[src/rtl/io_bus_pkg.sv]
// Shared types and constants for the two-requester I/O / data-RAM bus arbiter.
// The IO_INPUT_SYNC_EN macro selects synchronized input ports in io_port_regs.
package io_bus_pkg;

    localparam int IO_BIT_DEFAULT = 7;

    typedef enum logic [1:0] {
        IDLE   = 2'd0,
        ACCESS = 2'd1,
        RESP   = 2'd2
    } bus_state_t;

    typedef logic req_id_t;

    localparam req_id_t REQ_CPU = 1'b0;
    localparam req_id_t REQ_DBG = 1'b1;

    localparam int NUM_OUT_PORTS = 3;
    localparam int NUM_IN_PORTS  = 2;

    localparam logic [31:0] OFS_OUT0 = 32'h0000_0000;
    localparam logic [31:0] OFS_OUT1 = 32'h0000_0004;
    localparam logic [31:0] OFS_OUT2 = 32'h0000_0008;
    localparam logic [31:0] OFS_IN0  = 32'h0000_0040;
    localparam logic [31:0] OFS_IN1  = 32'h0000_0044;

    // On a tie the requester that did not win last time gets the bus.
    function automatic req_id_t pick_winner(input logic r0, input logic r1, input req_id_t last);
        if (r0 && r1) begin
            return (last == REQ_CPU) ? REQ_DBG : REQ_CPU;
        end else if (r1) begin
            return REQ_DBG;
        end else begin
            return REQ_CPU;
        end
    endfunction

endpackage

[src/rtl/io_port_regs.sv]
// Output port registers, input port capture, I/O read mux and illegal-access decode.
// With IO_INPUT_SYNC_EN defined the input ports pass through a two-flop synchronizer.
module io_port_regs
    import io_bus_pkg::*;
#(
    parameter int IO_BIT = IO_BIT_DEFAULT
) (
    input  logic              clock,
    input  logic              reset,
    input  logic              access,
    input  logic              we,
    input  logic [IO_BIT-1:0] offset,
    input  logic [31:0]       wdata,
    input  logic [31:0]       in_port0,
    input  logic [31:0]       in_port1,
    output logic [31:0]       out_port0,
    output logic [31:0]       out_port1,
    output logic [31:0]       out_port2,
    output logic [31:0]       rd_data,
    output logic              err
);

    logic [31:0] ofs_ext;
    logic [31:0] out_val [NUM_OUT_PORTS];
    logic [31:0] in_raw  [NUM_IN_PORTS];
    logic [31:0] in_val  [NUM_IN_PORTS];

    assign ofs_ext   = {{(32-IO_BIT){1'b0}}, offset};
    assign in_raw[0] = in_port0;
    assign in_raw[1] = in_port1;

    genvar gi;
    generate
        for (gi = 0; gi < NUM_OUT_PORTS; gi++) begin : g_out
            logic [31:0] port_reg;
            always_ff @(posedge clock or posedge reset) begin
                if (reset) begin
                    port_reg <= '0;
                end else if (access && we && (ofs_ext == OFS_OUT0 + 32'(4 * gi))) begin
                    port_reg <= wdata;
                end
            end
            assign out_val[gi] = port_reg;
        end

`ifdef IO_INPUT_SYNC_EN
        for (gi = 0; gi < NUM_IN_PORTS; gi++) begin : g_in_sync
            logic [31:0] sync1_reg;
            logic [31:0] sync2_reg;
            always_ff @(posedge clock or posedge reset) begin
                if (reset) begin
                    sync1_reg <= '0;
                    sync2_reg <= '0;
                end else begin
                    sync1_reg <= in_raw[gi];
                    sync2_reg <= sync1_reg;
                end
            end
            assign in_val[gi] = sync2_reg;
        end
`else
        for (gi = 0; gi < NUM_IN_PORTS; gi++) begin : g_in_direct
            assign in_val[gi] = in_raw[gi];
        end
`endif
    endgenerate

    assign out_port0 = out_val[0];
    assign out_port1 = out_val[1];
    assign out_port2 = out_val[2];

    // Writes always read back as zero; writing an input port is an error.
    always_comb begin
        rd_data = '0;
        err     = 1'b1;
        case (ofs_ext)
            OFS_OUT0: begin rd_data = we ? '0 : out_val[0]; err = 1'b0; end
            OFS_OUT1: begin rd_data = we ? '0 : out_val[1]; err = 1'b0; end
            OFS_OUT2: begin rd_data = we ? '0 : out_val[2]; err = 1'b0; end
            OFS_IN0:  begin rd_data = we ? '0 : in_val[0];  err = we;   end
            OFS_IN1:  begin rd_data = we ? '0 : in_val[1];  err = we;   end
            default:  begin rd_data = '0;                   err = 1'b1; end
        endcase
    end

endmodule

[src/rtl/io_bus_arbiter.sv]
// Two-requester arbiter sharing one data RAM port and a small I/O register space.
// Define IO_INPUT_SYNC_EN to synchronize in_port0/1 before they are read.
module io_bus_arbiter
    import io_bus_pkg::*;
#(
    parameter int IO_BIT = IO_BIT_DEFAULT
) (
    input  logic        clock,
    input  logic        reset,
    input  logic        req0,
    input  logic        we0,
    input  logic [31:0] addr0,
    input  logic [31:0] wdata0,
    input  logic        req1,
    input  logic        we1,
    input  logic [31:0] addr1,
    input  logic [31:0] wdata1,
    output logic        ack0,
    output logic        ack1,
    output logic [31:0] rdata,
    output logic        mem_we,
    output logic [31:0] mem_addr,
    output logic [31:0] mem_wdata,
    input  logic [31:0] mem_rdata,
    input  logic [31:0] in_port0,
    input  logic [31:0] in_port1,
    output logic [31:0] out_port0,
    output logic [31:0] out_port1,
    output logic [31:0] out_port2,
    output logic        bus_err
);

    bus_state_t  state_reg;
    req_id_t     grant_reg;
    req_id_t     last_grant_reg;
    logic        we_reg;
    logic [31:0] addr_reg;
    logic [31:0] wdata_reg;
    logic [31:0] rdata_reg;
    logic        ack0_reg;
    logic        ack1_reg;
    logic        bus_err_reg;

    req_id_t     winner;
    logic        is_io;
    logic        io_access;
    logic [31:0] io_rd_data;
    logic        io_err;

    assign winner    = pick_winner(req0, req1, last_grant_reg);
    assign is_io     = addr_reg[IO_BIT];
    assign io_access = (state_reg == ACCESS) && is_io;

    io_port_regs #(
        .IO_BIT (IO_BIT)
    ) u_port_regs (
        .clock     (clock),
        .reset     (reset),
        .access    (io_access),
        .we        (we_reg),
        .offset    (addr_reg[IO_BIT-1:0]),
        .wdata     (wdata_reg),
        .in_port0  (in_port0),
        .in_port1  (in_port1),
        .out_port0 (out_port0),
        .out_port1 (out_port1),
        .out_port2 (out_port2),
        .rd_data   (io_rd_data),
        .err       (io_err)
    );

    always_ff @(posedge clock or posedge reset) begin
        if (reset) begin
            state_reg      <= IDLE;
            grant_reg      <= REQ_CPU;
            last_grant_reg <= REQ_DBG;
            we_reg         <= 1'b0;
            addr_reg       <= '0;
            wdata_reg      <= '0;
            rdata_reg      <= '0;
            ack0_reg       <= 1'b0;
            ack1_reg       <= 1'b0;
            bus_err_reg    <= 1'b0;
        end else begin
            case (state_reg)
                IDLE: begin
                    if (req0 || req1) begin
                        grant_reg      <= winner;
                        last_grant_reg <= winner;
                        if (winner == REQ_DBG) begin
                            we_reg    <= we1;
                            addr_reg  <= addr1;
                            wdata_reg <= wdata1;
                        end else begin
                            we_reg    <= we0;
                            addr_reg  <= addr0;
                            wdata_reg <= wdata0;
                        end
                        state_reg <= ACCESS;
                    end
                end
                ACCESS: begin
                    ack0_reg    <= (grant_reg == REQ_CPU);
                    ack1_reg    <= (grant_reg == REQ_DBG);
                    bus_err_reg <= is_io && io_err;
                    rdata_reg   <= is_io ? io_rd_data : '0;
                    state_reg   <= RESP;
                end
                RESP: begin
                    ack0_reg    <= 1'b0;
                    ack1_reg    <= 1'b0;
                    bus_err_reg <= 1'b0;
                    rdata_reg   <= '0;
                    state_reg   <= IDLE;
                end
                default: begin
                    state_reg <= IDLE;
                end
            endcase
        end
    end

    // Decoded from state so an asynchronous reset removes the write strobe at once.
    assign mem_we    = (state_reg == ACCESS) && !is_io && we_reg;
    assign mem_addr  = addr_reg;
    assign mem_wdata = wdata_reg;

    // RAM read data arrives during RESP, so it bypasses the response register.
    assign rdata   = ((state_reg == RESP) && !is_io && !we_reg) ? mem_rdata : rdata_reg;
    assign ack0    = ack0_reg;
    assign ack1    = ack1_reg;
    assign bus_err = bus_err_reg;

endmodule
[config.mk]
export PLATFORM = asap7
export DESIGN_NAME = io_bus_arbiter
export DESIGN_NICKNAME = d
export VERILOG_FILES = /design/src/rtl/io_bus_pkg.sv /design/src/rtl/io_port_regs.sv /design/src/rtl/io_bus_arbiter.sv
export SDC_FILE = /design/constraint.sdc
export NUM_CORES = 1
export LEC_CHECK = 0
export BUFFER_PORTS_ARGS = -buffer_cell BUFx2_ASAP7_75t_R
export CAP_MARGIN = 20
export CORE_ASPECT_RATIO = 0.9
export CORE_UTILIZATION = 48
export CORNER = BC
export DETAILED_ROUTE_END_ITERATION = 6
export HOLD_SLACK_MARGIN = 6.0
export PLACE_DENSITY_LB_ADDON = 0.12
export SLEW_MARGIN = 25
export SYNTH_ARGS = -nofsm -noshare
export SYNTH_HDL_FRONTEND = slang
export SYNTH_HIERARCHICAL = 1
export SYNTH_MINIMUM_KEEP_SIZE = 0
export SYNTH_SLANG_ARGS = --single-unit
[constraint.sdc]
# times in ps, capacitances in fF
create_clock -name clock -period 810 [get_ports clock]
set_clock_uncertainty 20 [all_clocks]
set_input_delay 162 -clock clock [delete_from_list [all_inputs] [get_ports clock]]
set_output_delay 162 -clock clock [all_outputs]
set_load 1 [all_outputs]
# Yosys cells after proc, flatten, opt, wreduce, memory -nomap -nowiden
# Index checks and enable logic that the tools add are counted.
[totals]
regBits = 200
rom_bits = 0
latch_bits = 0
n_memories = 0
ramBits = 0
[op_classes]
magnitude_cmp = 0
n_addsub = 0
shifts = 0
multipliers = 0
n_mux = 21
reduce_logical = 20
n_div = 0
eq_ne = 7
bitwise = 1
[op_table]
columns = ["op", "n"]
rows = [
  ["two-way mux 32 bit", 9],
  ["one-hot mux 32 bit (5 select lines)", 1],
  ["one-hot mux 32 bit (2 select lines)", 1],
  ["logical NOT 32 bit", 1],
  ["== test 7 bit, second input constant", 2],
  ["logical AND 1 bit", 11],
  ["one-hot mux 1 bit (2 select lines)", 4],
  ["== test 7 x 3 -> 1 bit, second input constant", 1],
  ["== test 7 x 4 -> 1 bit, second input constant", 1],
  ["two-way mux 1 bit", 4],
  ["one-hot mux 2 bit (2 select lines)", 1],
  ["OR reduction 3 bit", 1],
  ["== test 2 x 1 -> 1 bit, second input constant", 1],
  ["== test 2 bit, second input constant", 1],
  ["logical NOT 1 bit", 2],
  ["logical NOT 2 bit", 1],
  ["two-way mux 2 bit", 1],
  ["inequality test 2 bit, second input constant", 1],
  ["AND reduction 2 bit", 1],
  ["nonzero test 2 bit", 1],
  ["OR reduction 2 bit", 1],
  ["logical OR 1 bit", 1],
  ["inverter 1 bit", 1],
]

# Depth between registers and ports, before layout
[depth]
depth_word = 5
mapped_depth = 9

# Cells and area by module
# The synthesis kept the hierarchy.
[by_module_without_submodules]
columns = ["mod", "area_each_um2", "n_inst", "cells_each"]
rows = [
  ["io_bus_arbiter", 80.161, 1, 564],
  ["io_port_regs", 79.680, 1, 579],
]

# Worst setup path after synthesis
# No wires, ideal clock.
[synth_path]
kind = "input port to output port"
from = "input port mem_rdata[0]"
to = "output port rdata[0]"
cell_stages = 1
t_arrival_ps = 175.6
required_ps = 628.0
setup_slack_ps = 452.4
cell_sequence = "AO21x1"
[synth_between]
elab_chain_len = 1
[synth_rtl]
columns = ["item", "line_no", "source"]
rows = [
  ["start: declaration", "io_bus_arbiter.sv:24", "input logic [31:0] mem_rdata,"],
  ["two-way mux 32 bit", "io_bus_arbiter.sv:129", "assign rdata = ((state_reg == RESP) && !is_io && !we_reg) ? mem_rdata : rdata_reg;"],
  ["end: declaration", "io_bus_arbiter.sv:20", "output logic [31:0] rdata,"],
]
# No other way between the ends.

# Worst setup path in the final report
[layout_path]
from = "register state_reg[1]"
to = "output port rdata[19]"
[layout_between]
elab_chain_len = 4
[layout_rtl]
columns = ["item", "line_no", "source"]
rows = [
  ["start: declaration", "io_bus_arbiter.sv:33", "bus_state_t state_reg;"],
  ["start signal: assignment", "io_bus_arbiter.sv:74", "state_reg <= IDLE;"],
  ["start signal: assignment", "io_bus_arbiter.sv:99", "state_reg <= ACCESS;"],
  ["start signal: assignment", "io_bus_arbiter.sv:107", "state_reg <= RESP;"],
  ["== test 2 bit", "io_bus_arbiter.sv:129", ""],
  ["logical AND 1 bit (2 in series)", "io_bus_arbiter.sv:129", ""],
  ["two-way mux 32 bit", "io_bus_arbiter.sv:129", ""],
]
# No other way between the ends.

==> impl_metrics.py <==
metrics = {
    "run_status": {
        "status": "completed",
    },
    "synthesis": {
        "synth_area_um2": 160,
        "syn_inst": 1143,
        "synth_cell_type_count": 30,
        "post_synth.cell_area_avg_um2": 0.140,
        "ys_ff_latch": 200,
        "yosysWarnings": 33,
        "synth-seq-area-share": 0.474,
    },
    "worst_setup_path": {
        "critical_path.max_fanout": 31,
        "critPathArrivalTime_ps": 280,
        "cp-end-kind": "primary output",
        "worst_ep_required_time_ps": 628,
        "cp-start-kind": "flip-flop",
        "path_class": "reg2out",
    },
    "power": {
        "p_comb_frac": 0.489,
        "p_leak_nw": 104,
        "ir_drop_mv": 3.00,
        "pwr-share-clk": 0.195,
        "swShare": 0.379,
        "p_seq_frac": 0.316,
        "power_density_nw_per_um2": 7280,
        "internal_power_uw": 917,
        "power.net_switching_uw": 559,
        "p_total_mw": 1.48,
    },
    "global_routing": {
        "grt_overflow": 0,
        "grt_pass1_wl_um": 6630,
        "grtUsageTotal": 0.130,
        "grt_max_degree": 69,
        "first_global_vias": 12100,
    },
    "layout": {
        "final_common_cell": "BUFx2",
        "diodes": 0,
        "syn2layout_area_growth_pct": 27.0,
        "drive_gt1_frac": 0.412,
        "nNetsFinal": 1946,
        "layout_common_cells": "BUFx2 (428), INVx1 (205), DFFASRHQNx1 (200), TIEHIx1 (200), NAND2x1 (160)",
    },
    "die": {
        "core_area_um2": 326,
        "ioPinCount": 426,
        "dieArea_um2": 410,
        "start_util": 0.490,
        "row_count": 63,
        "die_h_um": 19.3,
        "die_w_um": 21.2,
    },
    "cts": {
        "post_cts_resized": 0,
        "cts_num_sinks": 200,
        "cts.clk_slew.worst_paths_ps": 14,
        "clk_path_buf_depth": 2,
        "cts_setup_buffers": 0,
        "h-tree-depth": 4,
        "cts_buffers": 17,
        "insertion_delay_ps": 65,
        "cts_root_buffer": "BUFx4",
        "holdBufCountCts": 0,
        "tritoncts": "done",
    },
    "sta": {
        "tightest_slew_ps": 216,
        "rsz0062_at_grt": "false",
        "hold_viol": 0,
        "setup_tns_ps": 0,
        "slew_viol_final": 0,
        "fmax_ghz": 2.16,
        "setup_viol_count_final": 0,
        "slew_headroom": 0.325,
        "fin_crit_ps": 462,
        "min_period_over_period": 0.571,
    },
    "flow_run": {
        "maxCapViolations": 0,
    },
    "drt": {
        "drt-total-wl_um": 4500,
        "wl_per_cell_um": 2.43,
        "drtIter0Drc": 375,
        "drc": 0,
        "final_antenna_net_count": 0,
        "drt_first_pass_iters": 6,
        "vias": 13200,
        "vias_per_cell": 7.14,
    },
    "place": {
        "globalplace.congestion": 0.580,
        "io_buffers": 425,
        "dp_hpwl_um": 3100,
    },
    "hold_path": {
        "worstHoldPathType": "reg2reg",
    },
}
==> Yosys cell counts <==
cell type | instances | area, um2
AND2x2 | 66 | 5.77
AND2x4 | 1 | 0.146
AND3x1 | 3 | 0.262
AND4x1 | 1 | 0.102
AND5x1 | 2 | 0.233
AO21x1 | 102 | 8.92
AO221x1 | 32 | 4.67
AO22x1 | 2 | 0.262
AO32x1 | 65 | 7.58
AOI21x1 | 2 | 0.233
BUFx12f | 6 | 1.57
BUFx2 | 50 | 3.65
BUFx3 | 12 | 1.05
BUFx4f | 7 | 0.816
BUFx6f | 11 | 1.60
DFFASRHQNx1 | 200 | 75.8
INVx1 | 209 | 9.14
NAND2x1 | 160 | 14.0
NOR2x1 | 33 | 2.89
NOR3x1 | 1 | 0.160
OA21x2 | 96 | 9.80
OA22x2 | 65 | 9.48
OAI21x1 | 2 | 0.233
OR2x2 | 3 | 0.262
OR3x1 | 2 | 0.175
OR4x1 | 3 | 0.306
OR4x2 | 1 | 0.117
OR5x1 | 3 | 0.350
TIEHIx1 | 2 | 0.0875
XNOR2x2 | 1 | 0.160
==> path summary, 6_finish.rpt <==
check | slack, ps | from | to | depth (start not counted)
max | 348 | state_reg[1] | rdata[19] | 6
min | 26 | grant_reg | ack0 | 1
max reg2reg | 475 | mem_addr[2] | rdata_reg[19] | 7
min reg2reg | 26 | grant_reg | ack0 | 1
max in group asynchronous | 554 | reset | u_port_regs/out_port2[15] | 3
min in group asynchronous | 90 | reset | mem_addr[3] | 2
==> per-stage QoR <==
stage	utilization	hold WS [ps]	cells	worst slack, ps	cell area (um2)
after detailed placement	0.599	25.7	1815	366	195
after floorplan	-	23.9	1341	356	169
after global placement	0.599	24.3	1814	374	195
final	0.622	26.0	1853	348	203
after CTS	0.615	25.9	1845	296	200
after global routing	0.622	26.9	1853	333	203
==> layout make-up <==
class	instances	area, um2
inverters	209	9.20
flip-flops and latches	200	75.8
well taps	126	3.67
clock inverters	5	0.437
clock buffers	25	4.52
multi-input cells	646	66.1
repair buffers	442	34.4
fillers	1838	123
tie cells	200	8.75
==> power groups by stage <==
stage | Combinational, mW | Sequential (mW) | Clock [mW]
6_report | 0.722 | 0.466 | 0.288
5_1_grt | 0.755 | 0.471 | 0.300
4_1_cts | 0.714 | 0.467 | 0.292
3_5_place_dp | 0.712 | 0.474 | 0
3_3_place_gp | 0.705 | 0.472 | 0
2_1_floorplan | 0.531 | 0.468 | 0
==> cell families (layout without fill, tap and decap cells) <==
logic type,after synthesis,in the layout,share of synthesized area
buf+inv,295,681,0.112
compound gates,366,366,0.258
xor+xnor,1,1,0.00100
other cells,2,200,0.000547
simple gates,279,279,0.155
flops,200,200,0.474
==> worst max-delay path, cell delays in order (launching register included) <==
cell and delay (ps):
DFFASRHQNx1 59, INVx1 12, AND4x2 52, BUFx16f 30
NOR2x1 12, AO21x1 17, BUFx2 14
==> routing by layer <==
layer / GRT usage / wire length, um / up-vias
M1: - / - / 4745
M2: 0.291 / 1540 / 7012
M3: 0.243 / 2020 / 1209
M4: 0.0587 / 638 / 262
M5: 0.0497 / 296 / 0
M6: 0 / 0 / 0
M7: 0 / 0 / -
(Power assumes the default switching activity.)
